This design was run with modified .lib files in place of the original ASAP7 PDK's. Gate delays, capacitances and power were changed (see the excerpt below), so these are not the results of the original ASAP7. The PDK's .lef, .gds and wire RC files are unchanged.

===== config.mk =====
export PLATFORM = asap7
export DESIGN_NAME = mem_writeback_flat
export DESIGN_NICKNAME = d
export VERILOG_FILES = /design/src/rtl/mem_writeback_if.sv /design/src/rtl/mem_writeback.sv /design/src/flat_wrapper.sv
export SDC_FILE = /design/constraint.sdc
export NUM_CORES = 1
export LEC_CHECK = 0
export ABC_CLOCK_PERIOD_IN_PS = 530
export BUFFER_PORTS_ARGS = -buffer_cell BUFx3_ASAP7_75t_R
export CORE_MARGIN = 1
export CORE_UTILIZATION = 30
export CORNER = TC
export CTS_BUF_LIST = BUFx2_ASAP7_75t_R
export CTS_CLUSTER_SIZE = 30
export DETAILED_ROUTE_END_ITERATION = 10
export GPL_TIMING_DRIVEN = 0
export SETUP_SLACK_MARGIN = 40.0
export SLEW_MARGIN = 40
export SYNTH_ARGS = -nofsm -noshare
export SYNTH_HDL_FRONTEND = slang
export SYNTH_SLANG_ARGS = --single-unit
export TC_NLDM_LIB_FILES = /design/modified/asap7sc7p5t_AO_RVT_TT_nldm_211120.lib /design/modified/asap7sc7p5t_INVBUF_RVT_TT_nldm_220122.lib /design/modified/asap7sc7p5t_OA_RVT_TT_nldm_211120.lib /design/modified/asap7sc7p5t_SIMPLE_RVT_TT_nldm_211120.lib /design/modified/asap7sc7p5t_SEQ_RVT_TT_nldm_220123.lib

===== constraint.sdc =====
# times in ps, capacitances in fF
create_clock -name clk -period 530 [get_ports clk]
set_input_delay 53 -clock clk [delete_from_list [all_inputs] [get_ports clk]]
set_output_delay 53 -clock clk [all_outputs]
set_load 0.5 [all_outputs]

===== src/rtl/mem_writeback_if.sv =====
// Data-memory request/acknowledge bus between the write-back stage and data memory.
// master: the write-back stage issuing requests; slave: the memory answering them.
interface mem_writeback_if #(
  parameter int ADDR_W = 32
);
  logic              req;
  logic              we;
  logic [ADDR_W-1:0] addr;
  logic [3:0]        wstrb;
  logic [31:0]       wdata;
  logic              ack;
  logic [31:0]       rdata;

  modport master (
    output req, we, addr, wstrb, wdata,
    input  ack, rdata
  );

  modport slave (
    input  req, we, addr, wstrb, wdata,
    output ack, rdata
  );
endinterface


===== src/rtl/mem_writeback.sv =====
// Final pipeline stage: data-memory load/store over a req/ack handshake,
// load alignment/extension and the register-file write port.
// Optional misaligned-access trap is enabled by defining MEM_WB_MISALIGN_CHECK_EN;
// without it the misaligned output is tied low and accesses use the truncated word address.
module mem_writeback #(
  parameter int         ADDR_W     = 32,
  parameter logic [3:0] RESET_STRB = 4'h0
) (
  input  logic              clk,
  input  logic              reset,
  input  logic              ex_valid,
  input  logic              ex_alu_to_reg,
  input  logic              ex_mem_to_reg,
  input  logic              ex_mem_write,
  input  logic [31:0]       ex_result,
  input  logic [4:0]        ex_dest_reg_sel,
  input  logic [2:0]        ex_funct3,
  input  logic [ADDR_W-1:0] ex_addr,
  input  logic [3:0]        ex_write_byte,
  input  logic [31:0]       ex_write_data,
  mem_writeback_if.master   dmem,
  output logic              rf_we,
  output logic [4:0]        rf_waddr,
  output logic [31:0]       rf_wdata,
  output logic              wb_stall,
  output logic              misaligned
);

  typedef enum logic [1:0] {
    ST_IDLE  = 2'd0,
    ST_LOAD  = 2'd1,
    ST_STORE = 2'd2
  } state_t;

  state_t            state_q, state_d;
  logic              req_q, req_d;
  logic              we_q, we_d;
  logic [ADDR_W-1:0] addr_q, addr_d;
  logic [3:0]        wstrb_q, wstrb_d;
  logic [31:0]       wdata_q, wdata_d;
  logic [2:0]        ld_funct3_q, ld_funct3_d;
  logic [1:0]        ld_offset_q, ld_offset_d;
  logic [4:0]        ld_dest_q, ld_dest_d;
  logic              rf_we_q, rf_we_d;
  logic [4:0]        rf_waddr_q, rf_waddr_d;
  logic [31:0]       rf_wdata_q, rf_wdata_d;
  // An ALU result accepted in the same cycle a load completes is parked here
  // for one cycle so the two register writes retire in program order.
  logic              pend_valid_q, pend_valid_d;
  logic [4:0]        pend_dest_q, pend_dest_d;
  logic [31:0]       pend_data_q, pend_data_d;

  logic accept;
  logic is_store;
  logic is_load;
  logic is_alu;
  logic load_done;
  logic access_misaligned;

  // Pick the addressed byte/half out of the returned word and extend it.
  function automatic logic [31:0] align_load(input logic [2:0]  f3,
                                             input logic [1:0]  off,
                                             input logic [31:0] word);
    logic [7:0]  b;
    logic [15:0] h;
    logic [31:0] r;
    case (off)
      2'd0:    b = word[7:0];
      2'd1:    b = word[15:8];
      2'd2:    b = word[23:16];
      default: b = word[31:24];
    endcase
    h = off[1] ? word[31:16] : word[15:0];
    case (f3)
      3'd0:    r = {{24{b[7]}}, b};
      3'd1:    r = {{16{h[15]}}, h};
      3'd2:    r = word;
      3'd4:    r = {24'd0, b};
      3'd5:    r = {16'd0, h};
      default: r = 32'd0;
    endcase
    return r;
  endfunction

  assign wb_stall = (state_q != ST_IDLE) && !dmem.ack;
  assign accept   = ex_valid && !wb_stall;
  // Store wins when both memory flags are set.
  assign is_store = ex_mem_write;
  assign is_load  = ex_mem_to_reg && !ex_mem_write;
  assign is_alu   = ex_alu_to_reg && !ex_mem_to_reg && !ex_mem_write;
  assign load_done = (state_q == ST_LOAD) && dmem.ack;

`ifdef MEM_WB_MISALIGN_CHECK_EN
  logic misal_q, misal_d;
  assign access_misaligned = ((ex_funct3[1:0] == 2'b01) && ex_addr[0]) ||
                             ((ex_funct3 == 3'd2) && (ex_addr[1:0] != 2'b00));
  assign misaligned = misal_q;
`else
  assign access_misaligned = 1'b0;
  assign misaligned = 1'b0;
`endif

  // Next-state: retire the outstanding access on ack, then accept a new op.
  always_comb begin
    state_d      = state_q;
    req_d        = req_q;
    we_d         = we_q;
    addr_d       = addr_q;
    wstrb_d      = wstrb_q;
    wdata_d      = wdata_q;
    ld_funct3_d  = ld_funct3_q;
    ld_offset_d  = ld_offset_q;
    ld_dest_d    = ld_dest_q;
    rf_we_d      = 1'b0;
    rf_waddr_d   = rf_waddr_q;
    rf_wdata_d   = rf_wdata_q;
    pend_valid_d = 1'b0;
    pend_dest_d  = pend_dest_q;
    pend_data_d  = pend_data_q;
`ifdef MEM_WB_MISALIGN_CHECK_EN
    misal_d      = 1'b0;
`endif

    if ((state_q != ST_IDLE) && dmem.ack) begin
      state_d = ST_IDLE;
      req_d   = 1'b0;
      we_d    = 1'b0;
      wstrb_d = RESET_STRB;
    end

    if (load_done) begin
      rf_we_d    = (ld_dest_q != 5'd0);
      rf_waddr_d = ld_dest_q;
      rf_wdata_d = align_load(ld_funct3_q, ld_offset_q, dmem.rdata);
    end else if (pend_valid_q) begin
      rf_we_d    = 1'b1;
      rf_waddr_d = pend_dest_q;
      rf_wdata_d = pend_data_q;
    end

    if (accept) begin
      if ((is_load || is_store) && access_misaligned) begin
`ifdef MEM_WB_MISALIGN_CHECK_EN
        misal_d = 1'b1;
`endif
      end else if (is_store) begin
        state_d = ST_STORE;
        req_d   = 1'b1;
        we_d    = 1'b1;
        addr_d  = {ex_addr[ADDR_W-1:2], 2'b00};
        wstrb_d = ex_write_byte;
        wdata_d = ex_write_data;
      end else if (is_load) begin
        state_d     = ST_LOAD;
        req_d       = 1'b1;
        we_d        = 1'b0;
        addr_d      = {ex_addr[ADDR_W-1:2], 2'b00};
        wstrb_d     = RESET_STRB;
        ld_funct3_d = ex_funct3;
        ld_offset_d = ex_addr[1:0];
        ld_dest_d   = ex_dest_reg_sel;
      end else if (is_alu && (ex_dest_reg_sel != 5'd0)) begin
        if (load_done || pend_valid_q) begin
          pend_valid_d = 1'b1;
          pend_dest_d  = ex_dest_reg_sel;
          pend_data_d  = ex_result;
        end else begin
          rf_we_d    = 1'b1;
          rf_waddr_d = ex_dest_reg_sel;
          rf_wdata_d = ex_result;
        end
      end
    end
  end

  // State and registered outputs, cleared by the asynchronous active-low reset.
  always_ff @(posedge clk or negedge reset) begin
    if (!reset) begin
      state_q      <= ST_IDLE;
      req_q        <= 1'b0;
      we_q         <= 1'b0;
      addr_q       <= '0;
      wstrb_q      <= RESET_STRB;
      wdata_q      <= 32'd0;
      ld_funct3_q  <= 3'd0;
      ld_offset_q  <= 2'd0;
      ld_dest_q    <= 5'd0;
      rf_we_q      <= 1'b0;
      rf_waddr_q   <= 5'd0;
      rf_wdata_q   <= 32'd0;
      pend_valid_q <= 1'b0;
      pend_dest_q  <= 5'd0;
      pend_data_q  <= 32'd0;
`ifdef MEM_WB_MISALIGN_CHECK_EN
      misal_q      <= 1'b0;
`endif
    end else begin
      state_q      <= state_d;
      req_q        <= req_d;
      we_q         <= we_d;
      addr_q       <= addr_d;
      wstrb_q      <= wstrb_d;
      wdata_q      <= wdata_d;
      ld_funct3_q  <= ld_funct3_d;
      ld_offset_q  <= ld_offset_d;
      ld_dest_q    <= ld_dest_d;
      rf_we_q      <= rf_we_d;
      rf_waddr_q   <= rf_waddr_d;
      rf_wdata_q   <= rf_wdata_d;
      pend_valid_q <= pend_valid_d;
      pend_dest_q  <= pend_dest_d;
      pend_data_q  <= pend_data_d;
`ifdef MEM_WB_MISALIGN_CHECK_EN
      misal_q      <= misal_d;
`endif
    end
  end

  assign dmem.req   = req_q;
  assign dmem.we    = we_q;
  assign dmem.addr  = addr_q;
  assign dmem.wstrb = wstrb_q;
  assign dmem.wdata = wdata_q;
  assign rf_we      = rf_we_q;
  assign rf_waddr   = rf_waddr_q;
  assign rf_wdata   = rf_wdata_q;

  // x0 is hard-wired zero, so a write to it must never be signalled.
  always @(posedge clk) begin
    if (reset) assert (!(rf_we_q && (rf_waddr_q == 5'd0)));
  end

  // An unanswered request holds its address until acknowledged.
  always @(posedge clk) begin
    if (reset && req_q && !dmem.ack) assert (req_d && (addr_d == addr_q));
  end

endmodule


===== src/flat_wrapper.sv =====
// flat-port wrapper written by rule: the top's interface ports become plain ports
module mem_writeback_flat 
#(
  parameter int         ADDR_W     = 32,
  parameter logic [3:0] RESET_STRB = 4'h0
)
  (clk, reset, ex_valid, ex_alu_to_reg, ex_mem_to_reg, ex_mem_write, ex_result, ex_dest_reg_sel, ex_funct3, ex_addr, ex_write_byte, ex_write_data, rf_we, rf_waddr, rf_wdata, wb_stall, misaligned, dmem_req, dmem_we, dmem_addr, dmem_wstrb, dmem_wdata, dmem_ack, dmem_rdata);
  mem_writeback_if #(.ADDR_W(ADDR_W)) dmem_i ();
  input  logic clk;
  input  logic reset;
  input  logic ex_valid;
  input  logic ex_alu_to_reg;
  input  logic ex_mem_to_reg;
  input  logic ex_mem_write;
  input  logic [31:0] ex_result;
  input  logic [4:0] ex_dest_reg_sel;
  input  logic [2:0] ex_funct3;
  input  logic [ADDR_W-1:0] ex_addr;
  input  logic [3:0] ex_write_byte;
  input  logic [31:0] ex_write_data;
  output logic rf_we;
  output logic [4:0] rf_waddr;
  output logic [31:0] rf_wdata;
  output logic wb_stall;
  output logic misaligned;
  output wire logic [$bits(dmem_i.req)-1:0] dmem_req;
  output wire logic [$bits(dmem_i.we)-1:0] dmem_we;
  output wire logic [$bits(dmem_i.addr)-1:0] dmem_addr;
  output wire logic [$bits(dmem_i.wstrb)-1:0] dmem_wstrb;
  output wire logic [$bits(dmem_i.wdata)-1:0] dmem_wdata;
  input wire logic [$bits(dmem_i.ack)-1:0] dmem_ack;
  input wire logic [$bits(dmem_i.rdata)-1:0] dmem_rdata;
  assign dmem_req = dmem_i.req;
  assign dmem_we = dmem_i.we;
  assign dmem_addr = dmem_i.addr;
  assign dmem_wstrb = dmem_i.wstrb;
  assign dmem_wdata = dmem_i.wdata;
  assign dmem_i.ack = dmem_ack;
  assign dmem_i.rdata = dmem_rdata;
  mem_writeback #(.ADDR_W(ADDR_W), .RESET_STRB(RESET_STRB)) u_core (.clk(clk), .reset(reset), .ex_valid(ex_valid), .ex_alu_to_reg(ex_alu_to_reg), .ex_mem_to_reg(ex_mem_to_reg), .ex_mem_write(ex_mem_write), .ex_result(ex_result), .ex_dest_reg_sel(ex_dest_reg_sel), .ex_funct3(ex_funct3), .ex_addr(ex_addr), .ex_write_byte(ex_write_byte), .ex_write_data(ex_write_data), .dmem(dmem_i), .rf_we(rf_we), .rf_waddr(rf_waddr), .rf_wdata(rf_wdata), .wb_stall(wb_stall), .misaligned(misaligned));
endmodule

===== asap7_excerpts/config.mk =====
# Excerpt of asap7/config.mk
# The design's config.mk overrides what is set with ?=.
export DONT_USE_CELLS          = *x1p*_ASAP7* *xp*_ASAP7*
export DONT_USE_CELLS          += SDF* ICG*
export IO_PLACER_H             ?= M4
export IO_PLACER_V             ?= M5
export PLACE_DENSITY ?= 0.60
export MIN_ROUTING_LAYER       ?= M2
export MIN_CLK_ROUTING_LAYER   ?= M4
export MAX_ROUTING_LAYER       ?= M7

===== asap7_excerpts/tech.lef =====
# Excerpt of asap7/lef/asap7_tech_1x_201209.lef
LAYER M2
  TYPE ROUTING ;
  DIRECTION HORIZONTAL ;
  WIDTH 0.018 ;
  PITCH 0.045 0.036 ;
END M2
LAYER M3
  TYPE ROUTING ;
  DIRECTION VERTICAL ;
  PITCH 0.036 ;
  WIDTH 0.018 ;
END M3
LAYER M4
  TYPE ROUTING ;
  DIRECTION HORIZONTAL ;
  PITCH 0.048 ;
  WIDTH 0.024 ;
END M4
LAYER M5
  TYPE ROUTING ;
  DIRECTION VERTICAL ;
  PITCH 0.048 ;
  WIDTH 0.024 ;
END M5
LAYER M6
  TYPE ROUTING ;
  DIRECTION HORIZONTAL ;
  PITCH 0.064 ;
  WIDTH 0.032 ;
END M6
LAYER M7
  TYPE ROUTING ;
  DIRECTION VERTICAL ;
  PITCH 0.064 ;
  WIDTH 0.032 ;
  TYPE ROUTING ;
  DIRECTION VERTICAL ;
END M7
# Excerpt of asap7/lef/asap7sc7p5t_28_R_1x_220121a.lef
SITE asap7sc7p5t
  CLASS CORE ;
  SIZE 0.054 BY 0.270 ;
END asap7sc7p5t

===== asap7_excerpts/setRC.tcl =====
# Excerpt of asap7/setRC.tcl
# Resistance in kohm and capacitance in fF, per um of wire. Final timing uses extracted values instead.
set_layer_rc -layer M2 -resistance 4.62311E-02 -capacitance 1.84542E-01
set_layer_rc -layer M3 -resistance 3.63251E-02 -capacitance 1.53955E-01
set_layer_rc -layer M4 -resistance 2.03083E-02 -capacitance 1.89434E-01
set_layer_rc -layer M5 -resistance 1.93005E-02 -capacitance 1.71593E-01
set_layer_rc -layer M6 -resistance 1.18619E-02 -capacitance 1.76146E-01
set_layer_rc -layer M7 -resistance 1.25311E-02 -capacitance 1.47030E-01
set_wire_rc -signal -resistance 3.23151E-02 -capacitance 1.73323E-01
set_wire_rc -clock -resistance 5.13971E-02 -capacitance 1.44549E-01

===== asap7_excerpts/modified/cells.lib =====
/* modified .lib: these are not the original PDK's values */
/* Excerpt of the modified library that the flow read. It holds, for a selection of cell families,
   the type with the most instances after synthesis of run 1. Some cells of the worst setup path
   after layout of run 1 are included. Some of that path's arcs have their delay table, with only
   the index points near the path's slews and loads. The other tables are samples, cut to their
   first index points. All files have the units and conditions of the first. Everything else is left
   out. */
/* /design/modified/asap7sc7p5t_AO_RVT_TT_nldm_211120.lib (modified) */
library (asap7sc7p5t_AO_RVT_TT_nldm_211120) {
  delay_model : table_lookup;
  capacitive_load_unit (1,ff);
  leakage_power_unit : "1pW";
  time_unit : "1ps";
  voltage_unit : "1V";
  nom_voltage : 0.7;
  lu_table_template (delay_template_7x7_x1) {
    variable_1 : input_net_transition;
    variable_2 : total_output_net_capacitance;
  }
  power_lut_template (power_template_7x7_x1) {
    variable_1 : input_transition_time;
    variable_2 : total_output_net_capacitance;
  }
  cell (AO21x1_ASAP7_75t_R) {
    area : 0.08748;
    leakage_power () {
      value : 50.9599;
    }
    pin (Y) {
      direction : output;
      function : "(A1 * A2) + (B)";
      timing () {
        related_pin : "A2";
        timing_sense : positive_unate;
        timing_type : combinational;
        cell_rise (delay_template_7x7_x1) {
          index_1 ("10, 20, 40, 80");
          index_2 ("0.72, 1.44, 2.88, 5.76");
          values ( \
            "13.197, 15.5691, 19.8939, 28.1831", \
            "15.2806, 17.6441, 21.9875, 30.2687", \
            "18.1686, 20.5944, 25.0489, 33.3864", \
            "22.1671, 24.6281, 29.0441, 37.4332" \
          );
        }
      }
      internal_power () {
        related_pin : "B";
        when : "(!A1 * !A2)";
        rise_power (power_template_7x7_x1) {
          index_1 ("5, 10");
          index_2 ("0.72, 1.44, 2.88");
          values ( \
            "0.108147, 0.112485, 0.116036", \
            "0.103696, 0.107789, 0.11147" \
          );
        }
      }
    }
    pin (A1) {
      direction : input;
      capacitance : 0.383657;
      rise_capacitance : 0.383657;
      fall_capacitance : 0.377761;
    }
    pin (A2) {
      direction : input;
      capacitance : 0.393314;
      rise_capacitance : 0.393314;
      fall_capacitance : 0.393031;
    }
    pin (B) {
      direction : input;
      capacitance : 0.393809;
      rise_capacitance : 0.389512;
      fall_capacitance : 0.393809;
    }
  }
}
/* /design/modified/asap7sc7p5t_INVBUF_RVT_TT_nldm_220122.lib (modified) */
library (asap7sc7p5t_INVBUF_RVT_TT_nldm_211120) {
  lu_table_template (delay_template_7x7_x1) {
    variable_1 : input_net_transition;
    variable_2 : total_output_net_capacitance;
  }
  power_lut_template (power_template_7x7_x1) {
    variable_1 : input_transition_time;
    variable_2 : total_output_net_capacitance;
  }
  cell (BUFx2_ASAP7_75t_R) {
    area : 0.0729;
    leakage_power () {
      value : 79.1271;
    }
    pin (Y) {
      direction : output;
      function : "A";
      internal_power () {
        related_pin : "A";
        rise_power (power_template_7x7_x1) {
          index_1 ("5, 10");
          index_2 ("1.44, 2.88");
          values ( \
            "0.128607, 0.134757", \
            "0.12591, 0.131549" \
          );
        }
      }
    }
    pin (A) {
      direction : input;
      capacitance : 0.379338;
      rise_capacitance : 0.379338;
      fall_capacitance : 0.379303;
    }
  }
  cell (BUFx6f_ASAP7_75t_R) {
    area : 0.1458;
    pin (Y) {
      direction : output;
      function : "A";
      timing () {
        related_pin : "A";
        timing_sense : positive_unate;
        timing_type : combinational;
        cell_rise (delay_template_7x7_x1) {
          index_1 ("5, 10, 20");
          index_2 ("2.88, 5.76, 11.52");
          values ( \
            "9.10712, 10.6084, 13.245", \
            "10.1803, 11.6786, 14.3189", \
            "12.2298, 13.722, 16.3513" \
          );
        }
      }
    }
    pin (A) {
      direction : input;
      capacitance : 0.854038;
      rise_capacitance : 0.8532;
      fall_capacitance : 0.854038;
    }
  }
  cell (INVx1_ASAP7_75t_R) {
    area : 0.04374;
    leakage_power () {
      value : 34.2764;
    }
    pin (Y) {
      direction : output;
      function : "!A";
      timing () {
        related_pin : "A";
        timing_sense : negative_unate;
        timing_type : combinational;
        cell_rise (delay_template_7x7_x1) {
          index_1 ("20, 40");
          index_2 ("0.72, 1.44, 2.88");
          values ( \
            "6.37626, 8.39773, 11.6405", \
            "8.62945, 11.3842, 15.5299" \
          );
        }
      }
    }
    pin (A) {
      direction : input;
      capacitance : 0.582732;
      rise_capacitance : 0.582732;
      fall_capacitance : 0.582468;
    }
  }
}
/* /design/modified/asap7sc7p5t_OA_RVT_TT_nldm_211120.lib (modified) */
library (asap7sc7p5t_OA_RVT_TT_nldm_211120) {
  lu_table_template (delay_template_7x7_x1) {
    variable_1 : input_net_transition;
    variable_2 : total_output_net_capacitance;
  }
  cell (OA211x2_ASAP7_75t_R) {
    area : 0.11664;
    leakage_power () {
      value : 76.0541;
    }
    pin (Y) {
      direction : output;
      function : "(A1 * B * C) + (A2 * B * C)";
      timing () {
        related_pin : "A1";
        timing_sense : positive_unate;
        timing_type : combinational;
        cell_rise (delay_template_7x7_x1) {
          index_1 ("5, 10");
          index_2 ("1.44, 2.88, 5.76");
          values ( \
            "17.9739, 20.8344, 25.6102", \
            "18.9366, 21.8007, 26.5709" \
          );
        }
      }
    }
    pin (A1) {
      direction : input;
      capacitance : 0.395355;
      rise_capacitance : 0.39133;
      fall_capacitance : 0.395355;
    }
    pin (A2) {
      direction : input;
      capacitance : 0.418695;
      rise_capacitance : 0.418487;
      fall_capacitance : 0.418695;
    }
    pin (B) {
      direction : input;
      capacitance : 0.318988;
      rise_capacitance : 0.318988;
      fall_capacitance : 0.313915;
    }
    pin (C) {
      direction : input;
      capacitance : 0.327608;
      rise_capacitance : 0.327608;
      fall_capacitance : 0.320643;
    }
  }
}
/* /design/modified/asap7sc7p5t_SIMPLE_RVT_TT_nldm_211120.lib (modified) */
library (asap7sc7p5t_SIMPLE_RVT_TT_nldm_211120) {
  lu_table_template (delay_template_7x7_x1) {
    variable_1 : input_net_transition;
    variable_2 : total_output_net_capacitance;
  }
  cell (AND2x2_ASAP7_75t_R) {
    area : 0.08748;
    leakage_power () {
      value : 124.322;
    }
    pin (Y) {
      direction : output;
      function : "(A * B)";
    }
    pin (A) {
      direction : input;
      capacitance : 0.314162;
      rise_capacitance : 0.314162;
      fall_capacitance : 0.305567;
    }
    pin (B) {
      direction : input;
      capacitance : 0.342109;
      rise_capacitance : 0.341916;
      fall_capacitance : 0.342109;
    }
  }
  cell (AND5x1_ASAP7_75t_R) {
    area : 0.11664;
    pin (Y) {
      direction : output;
      function : "(A * B * C * D * E)";
      timing () {
        related_pin : "C";
        timing_sense : positive_unate;
        timing_type : combinational;
        cell_rise (delay_template_7x7_x1) {
          index_1 ("5, 10, 20, 40");
          index_2 ("5.76, 11.52");
          values ( \
            "36.5964, 51.1847", \
            "37.293, 51.8877", \
            "38.4965, 53.0886", \
            "40.732, 55.3377" \
          );
        }
      }
    }
    pin (A) {
      direction : input;
      capacitance : 0.335045;
      rise_capacitance : 0.333803;
      fall_capacitance : 0.335045;
    }
    pin (B) {
      direction : input;
      capacitance : 0.30398;
      rise_capacitance : 0.30398;
      fall_capacitance : 0.297037;
    }
    pin (C) {
      direction : input;
      capacitance : 0.303377;
      rise_capacitance : 0.303377;
      fall_capacitance : 0.295676;
    }
    pin (D) {
      direction : input;
      capacitance : 0.304312;
      rise_capacitance : 0.304312;
      fall_capacitance : 0.295924;
    }
    pin (E) {
      direction : input;
      capacitance : 0.328266;
      rise_capacitance : 0.328266;
      fall_capacitance : 0.319225;
    }
  }
  cell (NAND2x1_ASAP7_75t_R) {
    area : 0.08748;
    leakage_power () {
      value : 37.4066;
    }
    pin (Y) {
      direction : output;
      function : "(!A) + (!B)";
      timing () {
        related_pin : "B";
        timing_sense : negative_unate;
        timing_type : combinational;
        cell_fall (delay_template_7x7_x1) {
          index_1 ("10, 20, 40");
          index_2 ("2.88, 5.76");
          values ( \
            "9.946, 15.6626", \
            "12.2445, 17.9301", \
            "15.9853, 22.6007" \
          );
        }
      }
    }
    pin (A) {
      direction : input;
      capacitance : 0.752539;
      rise_capacitance : 0.752539;
      fall_capacitance : 0.725018;
    }
    pin (B) {
      direction : input;
      capacitance : 0.752652;
      rise_capacitance : 0.751521;
      fall_capacitance : 0.752652;
    }
  }
  cell (NOR2x1_ASAP7_75t_R) {
    area : 0.08748;
    leakage_power () {
      value : 49.2377;
    }
    pin (Y) {
      direction : output;
      function : "(!A * !B)";
      timing () {
        related_pin : "A";
        timing_sense : negative_unate;
        timing_type : combinational;
        cell_rise (delay_template_7x7_x1) {
          index_1 ("5, 10");
          index_2 ("0.72, 1.44");
          values ( \
            "5.12787, 6.67802", \
            "5.95863, 7.52101" \
          );
        }
      }
    }
    pin (A) {
      direction : input;
      capacitance : 0.791074;
      rise_capacitance : 0.761357;
      fall_capacitance : 0.791074;
    }
    pin (B) {
      direction : input;
      capacitance : 0.803572;
      rise_capacitance : 0.803572;
      fall_capacitance : 0.801621;
    }
  }
  cell (OR3x1_ASAP7_75t_R) {
    area : 0.08748;
    leakage_power () {
      value : 48.4054;
    }
    pin (Y) {
      direction : output;
      function : "(A) + (B) + (C)";
      timing () {
        related_pin : "A";
        timing_sense : positive_unate;
        timing_type : combinational;
        cell_rise (delay_template_7x7_x1) {
          index_1 ("5, 10");
          index_2 ("0.72, 1.44");
          values ( \
            "7.31759, 9.00075", \
            "8.23922, 9.9192" \
          );
        }
      }
    }
    pin (A) {
      direction : input;
      capacitance : 0.544188;
      rise_capacitance : 0.544188;
      fall_capacitance : 0.542259;
    }
    pin (B) {
      direction : input;
      capacitance : 0.508817;
      rise_capacitance : 0.498404;
      fall_capacitance : 0.508817;
    }
    pin (C) {
      direction : input;
      capacitance : 0.50908;
      rise_capacitance : 0.497695;
      fall_capacitance : 0.50908;
    }
  }
  cell (TIEHIx1_ASAP7_75t_R) {
    area : 0.04374;
    leakage_power () {
      value : 0.42088;
    }
    pin (H) {
      direction : output;
      function : "1";
    }
  }
}
/* /design/modified/asap7sc7p5t_SEQ_RVT_TT_nldm_220123.lib (modified) */
library (asap7sc7p5t_SEQ_RVT_TT_nldm_220123) {
  lu_table_template (delay_template_7x7) {
    variable_1 : input_net_transition;
    variable_2 : total_output_net_capacitance;
  }
  power_lut_template (passive_power_template_7x1) {
    variable_1 : input_transition_time;
  }
  cell (DFFASRHQNx1_ASAP7_75t_R) {
    area : 0.37908;
    leakage_power () {
      value : 184.675;
    }
    pin (QN) {
      direction : output;
      function : "IQN";
      timing () {
        related_pin : "CLK";
        timing_sense : non_unate;
        timing_type : rising_edge;
        cell_rise (delay_template_7x7) {
          index_1 ("20, 40, 80");
          index_2 ("0.72, 1.44, 2.88");
          values ( \
            "44.5292, 48.639, 55.3742", \
            "48.9367, 53.0339, 59.7777", \
            "55.1732, 59.2769, 66.0207" \
          );
        }
      }
    }
    pin (CLK) {
      direction : input;
      capacitance : 0.36569;
      rise_capacitance : 0.36569;
      fall_capacitance : 0.364266;
      internal_power () {
        when : "(!D * !RESETN * !SETN * !QN)";
        rise_power (passive_power_template_7x1) {
          index_1 ("5, 10");
          values ( \
            "0.19759, 0.19544" \
          );
        }
      }
    }
    pin (D) {
      direction : input;
      capacitance : 0.443726;
      rise_capacitance : 0.443726;
      fall_capacitance : 0.441416;
    }
    pin (RESETN) {
      direction : input;
      capacitance : 0.584434;
      rise_capacitance : 0.584434;
      fall_capacitance : 0.582486;
    }
    pin (SETN) {
      direction : input;
      capacitance : 0.852766;
      rise_capacitance : 0.85102;
      fall_capacitance : 0.852766;
    }
    ff (IQN,IQNN) {
      clear : "!SETN";
      clocked_on : "CLK";
      next_state : "!D";
      preset : "!RESETN";
    }
  }
}

Results with the modified .lib:
### Word level (Yosys, flattened, before mapping)

Cells that the tools add are included.
W data, S select, Z words.

* flip-flop bits (word level): 158

* bitwise operators: 2
* eq/ne operators: 7
* multiplexer cells: 47
* reductions and logical operators: 23

Operators by type and width (number)
* $mux W32: 9
* $pmux W32 S5: 1
* $mux W5: 7
* $pmux W8 S3: 1
* $mux W1: 20
* $mux W16: 1
* $mux W4: 4
* $reduce_bool A5 Y1: 2
* $logic_and A1 B1 Y1: 8
* $mux W2: 4
* $eq A3 B3 Y1 const B: 2
* $reduce_and A5 Y1: 1
* $eq A2 B1 Y1 const B: 2
* $logic_not A1 Y1: 4
* $reduce_and A2 Y1: 2
* $reduce_bool A2 Y1: 2
* $eq A3 B1 Y1 const B: 1
* $eq A3 B2 Y1 const B: 1
* $logic_not A3 Y1: 1
* $reduce_and A3 Y1: 1
* $eq A2 B2 Y1 const B: 1
* $logic_not A2 Y1: 1
* $not A1 Y1: 2
* $logic_or A1 B1 Y1: 1

### Longest topological paths before layout

Gate-level depths: netlist of run 1.

* depth in word-level cells: 9
* depth in mapped cells: 10
* gate-level depth less buffers: 7

### Worst setup path before layout of run 1

OpenSTA, ideal clock, no wires.

* path type: in2reg
* start: input ex_mem_write
* end: register u_core.pend_data_q[10]
* stages on the path: 10
* arrival time: 177.2 ps
* setup slack: 338.5 ps
* setup time: 14.2 ps
* path buffers: 5
* path through: BUFx2 -> NOR2x1 -> AND5x1 -> BUFx6f -> NAND2x1 -> INVx1 -> BUFx3 -> BUFx3 -> AO21x1 -> BUFx2

* cells in the longest elaborated chain, start to end: 4
* elaborated cells between the ends (all ways): 7
* classes of those cells: bitwise: 2; reduce/logical: 5

RTL lines
* start: declaration: line flat_wrapper.sv:14 `input logic ex_mem_write;`
* $logic_not A1 Y1: line mem_writeback.sv:89, mem_writeback.sv:90
* $logic_and A1 B1 Y1, on equally long branches: line mem_writeback.sv:90, mem_writeback.sv:89
* $logic_and A1 B1 Y1 / $not A1 Y1 (equally long branches)
* $reduce_and A5 Y1 (no source line) (*)
* end signal: assignment: line mem_writeback.sv:212 `pend_data_q <= pend_data_d;`
* end: declaration: line mem_writeback.sv:51 `logic [31:0] pend_data_q, pend_data_d;`

Mark *: on every way between the ends. The rest lies on a longest branch, timed or not.
A chain may end at the register's enable or synchronous reset.

### Worst setup path in the final report of run 1

* start: register u_core.state_q[0]
* end: register u_core.pend_dest_q[4]

* cells in the longest elaborated chain, start to end: 5
* elaborated cells between the ends (all ways): 8
* classes of those cells: eq/ne: 1; reduce/logical: 7

RTL lines
* start: declaration: line mem_writeback.sv:35 `state_t state_q, state_d;`
* start signal: assignment: line mem_writeback.sv:198 `state_q <= state_d;`
* $reduce_bool A2 Y1: line mem_writeback.sv:85 `assign wb_stall = (state_q != ST_IDLE) && !dmem.ack;`
* $logic_and A1 B1 Y1: line mem_writeback.sv:85
* $logic_not A1 Y1: line mem_writeback.sv:86 `assign accept = ex_valid && !wb_stall;`
* $logic_and A1 B1 Y1: line mem_writeback.sv:86
* $reduce_and A5 Y1 (no source line) (*)
* end signal: assignment: line mem_writeback.sv:211 `pend_dest_q <= pend_dest_d;`
* end: declaration: line mem_writeback.sv:50 `logic [4:0] pend_dest_q, pend_dest_d;`

Marked as above.

### Use of the excerpt's cells after synthesis of run 1

Instances and area
* BUFx2: number 157, total area 11.445 um^2
* DFFASRHQNx1: number 156, total area 59.136 um^2
* AO21x1: number 153, total area 13.384 um^2
* INVx1: number 125, total area 5.468 um^2
* NOR2x1: number 69, total area 6.036 um^2
* AND2x2: number 46, total area 4.024 um^2
* NAND2x1: number 38, total area 3.324 um^2
* OA211x2: number 26, total area 3.033 um^2
* OR3x1: number 9, total area 0.787 um^2
* BUFx6f: number 5, total area 0.729 um^2
* AND5x1: number 2, total area 0.233 um^2
* TIEHIx1: number 1, total area 0.044 um^2
* types not in the excerpt (22): number 146, total area 17.773 um^2
* all cells: number 933, total area 125.417 um^2

### Slew, load and delay along the final worst setup path of run 1

Loads are pin plus wire capacitance. Wire resistance can move a delay away from a plain table lookup.

* path type: reg2reg
* clock arrival at the launching flip-flop: 47.0 ps

Arcs
* DFFASRHQNx1: pins CLK -> QN, transitions rise -> rise, input wire delay 0.0 ps, slew at the input 20.6 ps, fanout 4, load capacitance 2.54 fF, arc delay 53.8 ps, arrival at the output 100.8 ps
* AO21x1: pins A2 -> Y, transitions rise -> rise, input wire delay 0.2 ps, slew at the input 29.0 ps, fanout 4, load capacitance 1.92 fF, arc delay 20.4 ps, arrival at the output 121.3 ps
* AND5x1: pins C -> Y, transitions rise -> rise, input wire delay 0.1 ps, slew at the input 15.8 ps, fanout 1, load capacitance 1.10 fF, arc delay 26.1 ps, arrival at the output 147.6 ps
* BUFx6f: pins A -> Y, transitions rise -> rise, input wire delay 0.1 ps, slew at the input 12.1 ps, fanout 10, load capacitance 9.17 fF, arc delay 12.5 ps, arrival at the output 160.2 ps
* NAND2x1: pins B -> Y, transitions rise -> fall, input wire delay 2.3 ps, slew at the input 14.1 ps, fanout 6, load capacitance 4.03 fF, arc delay 12.8 ps, arrival at the output 175.3 ps
* INVx1: pins A -> Y, transitions fall -> rise, input wire delay 0.5 ps, slew at the input 21.0 ps, fanout 4, load capacitance 2.72 fF, arc delay 11.4 ps, arrival at the output 187.1 ps
* BUFx3: pins A -> Y, transitions rise -> rise, input wire delay 0.3 ps, slew at the input 15.9 ps, fanout 10, load capacitance 10.40 fF, arc delay 17.8 ps, arrival at the output 205.2 ps
* BUFx3: pins A -> Y, transitions rise -> rise, input wire delay 3.4 ps, slew at the input 25.6 ps, fanout 10, load capacitance 7.97 fF, arc delay 18.8 ps, arrival at the output 227.4 ps
* AO21x1: pins A2 -> Y, transitions rise -> rise, input wire delay 1.6 ps, slew at the input 18.8 ps, fanout 1, load capacitance 0.68 fF, arc delay 14.9 ps, arrival at the output 243.9 ps
* BUFx2: pins A -> Y, transitions rise -> rise, input wire delay 0.1 ps, slew at the input 7.7 ps, fanout 1, load capacitance 0.48 fF, arc delay 9.8 ps, arrival at the output 253.8 ps

* arrival time: 253.8 ps
* data required time: 563.4 ps
* setup slack: 309.5 ps

Results with the modified .lib:
==> results of run 1 <==
## final cells by class
class,instances,area (sq um)
fillers,2204,252
flip-flops and latches,156,59.1
multi-input cells,473,47.2
repair buffers,256,22.8
plain buffers,177,13.6
tie cells,159,6.95
inverters,125,5.47
well taps,150,4.37
clock buffers,18,1.31
clock inverters,13,0.889
## power by group through the flow
stage,sequential (uW),combinational (uW),clock [uW]
2_1_floorplan,308,213,0
3_3_place_gp,313,317,0
3_5_place_dp,313,320,0
4_1_cts,308,321,147
5_1_grt,311,339,157
6_report,308,319,142
## state kept, by name, indices dropped and copies added, names as in the netlist, 3 cells and up
name and count:
u_core.pend_dest_q 5, u_core.ld_funct3_q 3, u_core.ld_dest_q 5, u_core.dmem.addr 30, u_core.dmem.wstrb 4, u_core.dmem.wdata 32
u_core.rf_waddr 5, u_core.rf_wdata 32, u_core.pend_data_q 32
## worst max-delay path, stage by stage (launching register included)
cell         delay [ps]
DFFASRHQNx1          54
AO21x1               20
AND5x1               26
BUFx6f               12
NAND2x1              13
INVx1                11
BUFx3                18
BUFx3                19
AO21x1               15
BUFx2                10
## Yosys cell counts
library cell	count	area (sq um)
OA21x2	20	2.04
AO221x1	12	1.75
DFFASRHQNx1	156	59.1
AND2x2	46	4.02
OAI21x1	15	1.75
INVx1	125	5.47
BUFx6f	5	0.729
OA211x2	26	3.03
AND4x2	2	0.233
AOI21x1	18	2.10
NOR2x1	69	6.04
AO32x1	7	0.816
AOI211x1	5	0.875
AOI221x1	1	0.204
OA22x2	1	0.146
BUFx3	11	0.962
AND5x1	2	0.233
NAND3x2	1	0.292
OR2x2	3	0.262
AO22x1	7	0.919
OR5x1	1	0.117
BUFx4f	2	0.233
BUFx2	157	11.4
OR4x1	1	0.102
NAND2x1	38	3.32
OAI22x1	17	2.48
AO21x1	153	13.4
AO22x2	1	0.146
OR3x1	9	0.787
AO222x2	6	1.05
BUFx4	2	0.204
TIELOx1	1	0.0437
AND3x1	12	1.05
TIEHIx1	1	0.0437
## stage by stage
step           setup WS [ps]  util [%]  hold slack, ps  power [uW]  cell area, sq um
2_1_floorplan            339         -            36.3         521               132
3_3_place_gp             307      38.4            41.3         630               159
3_5_place_dp             306      38.6            41.4         633               159
4_1_cts                  310      39.1            2.82         776               162
5_1_grt                  301      39.1            4.18         807               162
6_report                 310      39.1            11.3         768               162
## layer usage
layer	wire [microns]	global-route usage (%)	part of all wire (%)
M2	1230	17.0	36
M3	1620	16.2	48
M4	240	2.44	7.1
M5	299	4.55	8.8
M6	0	0	0
M7	0	0	0
## worst max-delay path by stage
stage / startpoint / end / slack, ps / cells after the start
global placement: dmem_ack / u_core.pend_data_q[2] / 307 / 10
global route: u_core.state_q[0] / u_core.pend_dest_q[0] / 301 / 9
floorplan: ex_mem_write / u_core.pend_data_q[10] / 339 / 10
detailed placement: dmem_ack / u_core.pend_data_q[2] / 306 / 10
finish: u_core.state_q[0] / u_core.pend_dest_q[4] / 310 / 9
CTS: u_core.state_q[0] / u_core.pend_dest_q[0] / 310 / 9
## logic make-up after synthesis
group                  count (synthesis)  synth area share (%)
flip-flops                           156                  47.2
AO/OA/AOI/OAI                        289                  24.5
AND/OR/NAND/NOR                      184                  13.1
buffers and inverters                302                  15.2
other                                  2                0.0698
==> flow_summary_export.csv, run 1 <==
group,metric,value,unit
sta,hold_violations,0,
min_path,hp-class,"in -> reg",
route,finalWirelength,3.39,mm
critical_path,r2r_start,"u_core.state_q[0]",
yosys,synth.distinct_cells,34,
placed_design,dp_hpwl,2.70,mm
pwr,clockPowerShare,18.4,%
global_routing,grt_pass1_vias,9249,
floorplan,dieArea,504,sq um
route,viasPerCell,6.38,
clock_tree,cts_buffer_depth,2,
placed_design,port_buffers,252,
floorplan,start_util,30.3,%
sta,worst_pin_slew,82.7,ps
floorplan,coreArea,413,sq um
sta,setup_viol,0,
critical_path,crit_arrival,254,ps
final_layout,final_common_cell,"BUFx3",
final_layout,area_growth,28.9,%
final_layout,drive_above_1_share,41.2,%
pwr,p_sw_share,34.8,%
pwr,peakVddDrop,1.32,mV
yosys,syn_inst,933,
clock_tree,path_clk_slew,22,ps
yosys,yosys_warnings,1,
floorplan,pin_count,257,
critical_path,regToRegSetupSlack,310,ps
clock_tree,cts_made_buffers,17,
final_layout,nNetsFinal,1512,
clock_tree,cts_tree,"done",
global_routing,grt_pass1_wl,5.08,mm
final_layout,insertedDiodeCount,0,
clock_tree,cts_sinks,156,
sta,period_share,41.6,%
floorplan,die_y,22.4,microns
route,vias,9744,
route,drc_errors,0,
sta,rsz0062_at_grt,"false",
yosys,syn_area,125,sq um
route,drtPass1Iterations,5,
yosys,syn_avg_cell_area,0.134,sq um
clock_tree,clock_latency,50,ps
sta,min_period,220,ps
min_path,hold_path_depth,3,
global_routing,grt_remaining_overflow,0,
floorplan,die_w,22.4,microns
yosys,yosysSeqAreaShare,47.2,%
pwr,power_frac_comb,41.5,%
min_path,hold_end,"u_core.rf_wdata[18]",
clock_tree,cts_resized,0,
sta,slew_headroom,74.1,%
sta,timing.fmax,4540,MHz
run_status,status,"finished clean",
sta,drv_slew,0,
global_routing,grt_max_degree,60,
clock_tree,cts_setup_buffers,0,
critical_path,rr_worst_depth,9,
critical_path,path_max_fanout,10,
final_layout,layout.cells.non_filler,1527,
pwr,p_sw,267,uW
route,first_iter_violations,184,
run,maxCapViolations,0,
clock_tree,cts_max_level,4,
global_routing,grt_usage,8.15,%
critical_path,critPathRequiredTime,563,ps
critical_path,critPathLaunchType,"register",
pwr,p_int,500,uW
pwr,leakage,0.0716,uW
pwr,seq_power_share,40.1,%
critical_path,rr_endpoint,"u_core.pend_dest_q[4]",
floorplan,num_rows,75,
critical_path,worst-setup-path-type,"reg -> reg",
sta,fin_skew,4.76,ps
clock_tree,cts-root-buf,"BUFx2",
yosys,ys_seq_elements,156,
route,routedWlPerCell,2.22,microns
critical_path,end_kind,"register",
final_layout,layout_common_cells,"262 x BUFx3, 177 x BUFx2, 156 x DFFASRHQNx1, 156 x TIEHIx1, 153 x AO21x1",
min_path,hold_path_startpoint,"ex_result[18]",
route,ant_nets,0,
clock_tree,cts_hold_buf,0,
placed_design,place_inst,1494,
placed_design,gp_congestion,0.566,
pwr,power_density,4750,mW/mm^2
sta,setup_tns,0,ps
Power figures use the tool's default switching activity.
==> inputs of run 2 (changes only) <==
--- a/config.mk
+++ b/config.mk
@@ -5,7 +5,7 @@
 export SDC_FILE = /design/constraint.sdc
 export NUM_CORES = 1
 export LEC_CHECK = 0
-export ABC_CLOCK_PERIOD_IN_PS = 530
+export ABC_CLOCK_PERIOD_IN_PS = 190
 export BUFFER_PORTS_ARGS = -buffer_cell BUFx3_ASAP7_75t_R
 export CORE_MARGIN = 1
 export CORE_UTILIZATION = 30
==> constraint.sdc (replaced) <==
# times in ps, capacitances in fF
create_clock -name clk -period 190 [get_ports clk]
set_input_delay 19 -clock clk [delete_from_list [all_inputs] [get_ports clk]]
set_output_delay 19 -clock clk [all_outputs]
set_load 0.5 [all_outputs]
Results with the modified .lib:
==> run 2 against run 1 <==
The flow now finishes with violations (negative setup slack); utilization rose by 11 points; non-clock buffer count rose by 413; largest power group unchanged; via count rose by 22%.
==> flow_summary_export.csv, run 2 (same netlist as run 1, synthesis figures left out) <==
group,metric,value,unit
run_status,status,"finished, violations left",
run_status,failed_checks,"negative setup slack",
sta,rsz0062_at_grt,"true",
final_layout,area_growth,66.6,%
final_layout,final_common_cell,"BUFx3",
critical_path,end_kind,"register",
run,maxCapViolations,0,
critical_path,cp.depth,9,
global_routing,grt_remaining_overflow,0,
sta,drv_slew,0,
global_routing,grt_max_degree,60,
pwr,seq_power_share,34.8,%
sta,slew_headroom,65.8,%
route,routedWlPerCell,2.06,microns
critical_path,path_delay_family,"compound AO/OA/AOI/OAI gates",
clock_tree,cts_tree,"done",
route,viasPerCell,6.10,
critical_path,path_max_fanout,10,
pwr,p_sw,861,uW
route,finalWirelength,4.00,mm
sta,worst_pin_slew,109,ps
critical_path,critPathLaunchType,"register",
min_path,hp-class,"in -> reg",
global_routing,grt_usage,9.13,%
critical_path,r2r_start,"u_core.ld_offset_q[0]",
critical_path,crit_buf_inv,3,
critical_path,worst-setup-path-type,"reg -> reg",
route,ant_nets,0,
pwr,clockPowerShare,17.6,%
critical_path,rr_endpoint,"u_core.rf_wdata[21]",
route,vias,11800,
critical_path,crit_arrival,227,ps
critical_path,crit_path_cell_trace,"BUFx3, OA211x2, OA211x2, AOI221x1, BUFx6f, BUFx12f, AO21x1, OA211x2, OAI22x1",
critical_path,rr_worst_depth,9,
clock_tree,path_clk_slew,25,ps
sta,fin_skew,4.48,ps
sta,period_share,101,%
critical_path,critPathRequiredTime,226,ps
floorplan,die_y,22.4,microns
pwr,leakage,0.114,uW
route,drc_errors,0,
floorplan,start_util,30.3,%
pwr,totalPowerFinal,2480,uW
critical_path,crit_slowest_cell,"DFFASRHQNx1",
sta,setup_tns,-7.84,ps
critical_path,regToRegSetupSlack,-1,ps
pwr,power_density,11900,mW/mm^2
pwr,p_int,1620,uW
clock_tree,cts_sinks,156,
critical_path,critPathMostFrequentCell,"OA211x2",
route,first_iter_violations,225,
sta,fin_ws,-1.44,ps
clock_tree,cts_max_level,4,
clock_tree,clock_latency,50,ps
final_layout,layout_common_cells,"377 x BUFx3, 374 x BUFx2, 156 x DFFASRHQNx1, 156 x TIEHIx1, 153 x AO21x1",
final_layout,insertedDiodeCount,0,
clock_tree,cts_buffer_depth,2,
sta,timing.fmax,5220,MHz
sta,setup_viol,9,
floorplan,dieArea,504,sq um
critical_path,endpoint,"u_core.rf_wdata[21]",
global_routing,grt_pass1_vias,10600,
placed_design,gp_congestion,0.557,
global_routing,grt_pass1_wl,5.77,mm
clock_tree,cts_made_buffers,17,
final_layout,nNetsFinal,1925,
floorplan,die_w,22.4,microns
pwr,p_sw_share,34.7,%
placed_design,dp_hpwl,2.66,mm
critical_path,startpoint,"u_core.ld_offset_q[0]",
sta,hold_violations,0,
floorplan,coreArea,413,sq um
pwr,power_frac_comb,47.6,%
critical_path,max_stage_delay,44,ps
clock_tree,cts-root-buf,"BUFx2",
pwr,peakVddDrop,4.29,mV
final_layout,drive_above_1_share,57.3,%
floorplan,pin_count,257,
route,drtPass1Iterations,4,
sta,min_period,191,ps
floorplan,num_rows,75,
placed_design,port_buffers,252,
## run 2: cell count changes in the layout (fill, tap and decap cells not counted), sizes merged
cell | before | now
BUF | 451 | 863
CKINVDC | 0 | 1
INV | 138 | 139
## run 2: how the worst min path moves through the flow
stage                                  from                     to  slack (ps)  cells past startpoint
after global placement             dmem_ack      u_core.state_q[0]          26                      2
final                         dmem_rdata[4]     u_core.rf_wdata[4]           8                      4
after detailed placement           dmem_ack      u_core.state_q[0]          26                      2
after CTS                 ex_write_data[10]  u_core.dmem.wdata[10]       0.008                      5
after floorplan                       reset   u_core.dmem.addr[10]           2                      0
after global routing          dmem_rdata[4]     u_core.rf_wdata[4]         0.3                      4
## run 2: what timing repair did
item,CTS,global route
pin swaps,81,48
setup endpoints to repair,156,187
hold buffers,252,93
gates cloned,17,2
gates resized for setup,173,18
endpoints found under the hold margin,215,92
setup buffers,26,25
## run 2: metal layers
layer	track usage (%)	up-vias	wire [microns]
M7	0	-	1
M1	-	4477	-
M2	20.0	6423	1440
M4	2.83	163	381
M3	19.0	782	2010
M5	2.73	2	169
M6	0	2	0
## run 2: tightest hold or removal path: cells and delay by family
family	cells	cell delay [ps]
AO/OA/AOI/OAI	2	34
buffers and inverters	2	18
## run 2: final cells by class
class	count	area, sq um
buffer	177	19.2
clock buffer	17	1.24
clock inverter	15	1.44
fill	1951	204
inverter	125	5.55
multi-input combinational	473	51.3
sequential	156	59.1
tap	150	4.37
tie	159	6.95
timing repair buffer	669	59.7
## run 2: power by group through the flow
stage	Combinational (uW)	Sequential, uW	Clock (uW)
detailed placement	936	873	0
floorplan	639	859	0
finish	1180	863	437
CTS	1100	863	452
global route	1250	872	479
global placement	930	871	0
## run 2: per-stage QoR
step           hold slack [ps]  util [%]  setup WS, ps  std cells  cell area, sq um
2_1_floorplan             2.28         -          8.55       1090               137
3_3_place_gp              26.1      39.6         -9.92       1492               164
3_5_place_dp              26.2      39.7         -11.9       1494               164
4_1_cts                0.00775      47.7         -1.02       1821               197
5_1_grt                  0.287      50.5         -6.31       1941               209
6_report                  8.02      50.5         -1.44       1941               209
==> inputs of run 3 (changes only) <==
--- a/config.mk
+++ b/config.mk
@@ -5,7 +5,7 @@
 export SDC_FILE = /design/constraint.sdc
 export NUM_CORES = 1
 export LEC_CHECK = 0
-export ABC_CLOCK_PERIOD_IN_PS = 190
+export ABC_CLOCK_PERIOD_IN_PS = 170
 export BUFFER_PORTS_ARGS = -buffer_cell BUFx3_ASAP7_75t_R
 export CORE_MARGIN = 1
 export CORE_UTILIZATION = 30
@@ -15,6 +15,7 @@
 export DETAILED_ROUTE_END_ITERATION = 10
 export GPL_TIMING_DRIVEN = 0
 export SETUP_SLACK_MARGIN = 40.0
+export SKIP_CTS_REPAIR_TIMING = 1
 export SLEW_MARGIN = 40
 export SYNTH_ARGS = -nofsm -noshare
 export SYNTH_HDL_FRONTEND = slang
==> constraint.sdc (replaced) <==
# times in ps, capacitances in fF
create_clock -name clk -period 170 [get_ports clk]
set_input_delay 17 -clock clk [delete_from_list [all_inputs] [get_ports clk]]
set_output_delay 17 -clock clk [all_outputs]
set_load 0.5 [all_outputs]
Results with the modified .lib:
==> run 3 against run 2 <==
The run still ends with negative setup slack unresolved; design area shrank 1.1%; sequential power grew 12%; largest power group unchanged; clock power grew 11%; non-clock buffer count shrank 27.
==> flow_summary_export.csv, run 3 (same netlist as run 1, synthesis figures left out) <==
group,metric,value,unit
sta,hold_violations,0,
route,viasPerCell,6.08,
floorplan,die_w,22.4,microns
final_layout,nNetsFinal,1898,
sta,fin_skew,5.06,ps
pwr,leakage,0.113,uW
placed_design,gp_congestion,0.554,
clock_tree,clock_latency,50,ps
critical_path,crit_arrival,229,ps
placed_design,dpl_cell_area,166,sq um
floorplan,die_y,22.4,microns
route,vias,11600,
sta,period_share,114,%
clock_tree,cts_made_buffers,17,
placed_design,dp_hpwl,2.66,mm
floorplan,num_rows,75,
run_status,status,"finished, violations left",
sta,worst_pin_slew,97.3,ps
global_routing,grt_pass1_wl,5.16,mm
critical_path,worst-setup-path-type,"reg -> reg",
pwr,peakVddDrop,4.17,mV
clock_tree,cts_max_level,4,
route,first_iter_violations,240,
run_status,failed_checks,"negative setup slack",
final_layout,area_growth,64.8,%
sta,rsz0062_at_grt,"true",
final_layout,drive_above_1_share,56.5,%
sta,fin_ws,-24.4,ps
floorplan,pin_count,257,
clock_tree,cts-root-buf,"BUFx2",
run,maxCapViolations,0,
route,ant_nets,0,
critical_path,critPathRequiredTime,205,ps
clock_tree,path_clk_slew,25,ps
final_layout,fill_cells,1990,
critical_path,path_max_fanout,10,
floorplan,dieArea,504,sq um
final_layout,layout_common_cells,"374 x BUFx3, 352 x BUFx2, 156 x DFFASRHQNx1, 156 x TIEHIx1, 153 x AO21x1",
placed_design,post-place-ws,-30.4,ps
floorplan,start_util,30.3,%
sta,timing.fmax,5140,MHz
global_routing,grt_remaining_overflow,0,
final_layout,regArea,59.1,sq um
clock_tree,cts_buffer_depth,2,
sta,setup_tns,-1621,ps
sta,whs,1.10,ps
clock_tree,cts_tree,"done",
route,routedWlPerCell,2.02,microns
global_routing,grt_pass1_vias,9136,
final_layout,final_common_cell,"BUFx3",
sta,setup_viol,105,
global_routing,grt_usage,8.22,%
floorplan,coreArea,413,sq um
pwr,power_density,13300,mW/mm^2
min_path,hp-class,"in -> reg",
critical_path,rr_worst_depth,9,
min_path,hold_path_depth,5,
route,drc_errors,0,
clock_tree,cts_sinks,156,
route,finalWirelength,3.87,mm
critical_path,critPathLaunchType,"register",
route,drtPass1Iterations,4,
placed_design,port_buffers,252,
critical_path,end_kind,"register",
final_layout,insertedDiodeCount,0,
sta,drv_slew,0,
global_routing,grt_max_degree,62,
sta,slew_headroom,69.6,%
sta,min_period,194,ps
final_layout,multi_input_area,51.3,sq um
final_layout,final_area,207,sq um
[run 3: report_power, final]
group	internal [uW]	switching, uW
Combinational	838	465
Sequential	851	112
Clock	110	374
[run 3: through the flow]
step	util, %	power [uW]	std cells
CTS	40.7	2530	1526
detailed placement	40.1	2040	1494
global route	50.0	2880	1914
floorplan	-	1690	1090
global placement	39.9	2030	1492
finish	50.0	2750	1914
[run 3: path summary, 6_finish.rpt]
| path | start | endpoint | slack (ps) |
|---|---|---|---|
| worst min-delay path | dmem_rdata[30] | u_core.rf_wdata[30] | 1 |
| min in group asynchronous | reset | u_core.dmem.wdata[14] | 5 |
| max in group asynchronous | reset | u_core.pend_data_q[29] | 80 |
| worst min register to register | u_core.rf_wdata[26] | u_core.rf_wdata[26] | 41 |
| worst max-delay path | u_core.ld_funct3_q[0] | u_core.rf_wdata[20] | -24 |
| worst max register to register | u_core.ld_funct3_q[0] | u_core.rf_wdata[20] | -24 |
[run 3: per-layer routing]
metal | global-route usage, % | wire length, microns | vias up
M5 | 3.05 | 144 | 0
M1 | - | - | 4423
M6 | 0 | 0 | 0
M2 | 18.7 | 1470 | 6349
M4 | 3.00 | 331 | 150
M7 | 0 | 0 | -
M3 | 15.7 | 1930 | 720
[run 3: worst max-delay path, stage by stage (launching register included)]
cell         delay, ps
DFFASRHQNx1         47
BUFx6f              12
OA211x2             17
OA211x2             18
AOI221x1             9
BUFx6f              13
BUFx12f             11
AO21x1              15
OA211x2             24
OAI22x1              9
[run 3: layout make-up]
type,count,area share [%]
Buffer,177,9.26
Clock buffer,17,0.600
Clock inverter,15,0.691
Inverter,125,2.69
Multi-Input combinational cell,473,24.8
Sequential cell,156,28.6
Tap cell,150,2.12
Tie cell,159,3.36
Timing Repair Buffer,642,27.9
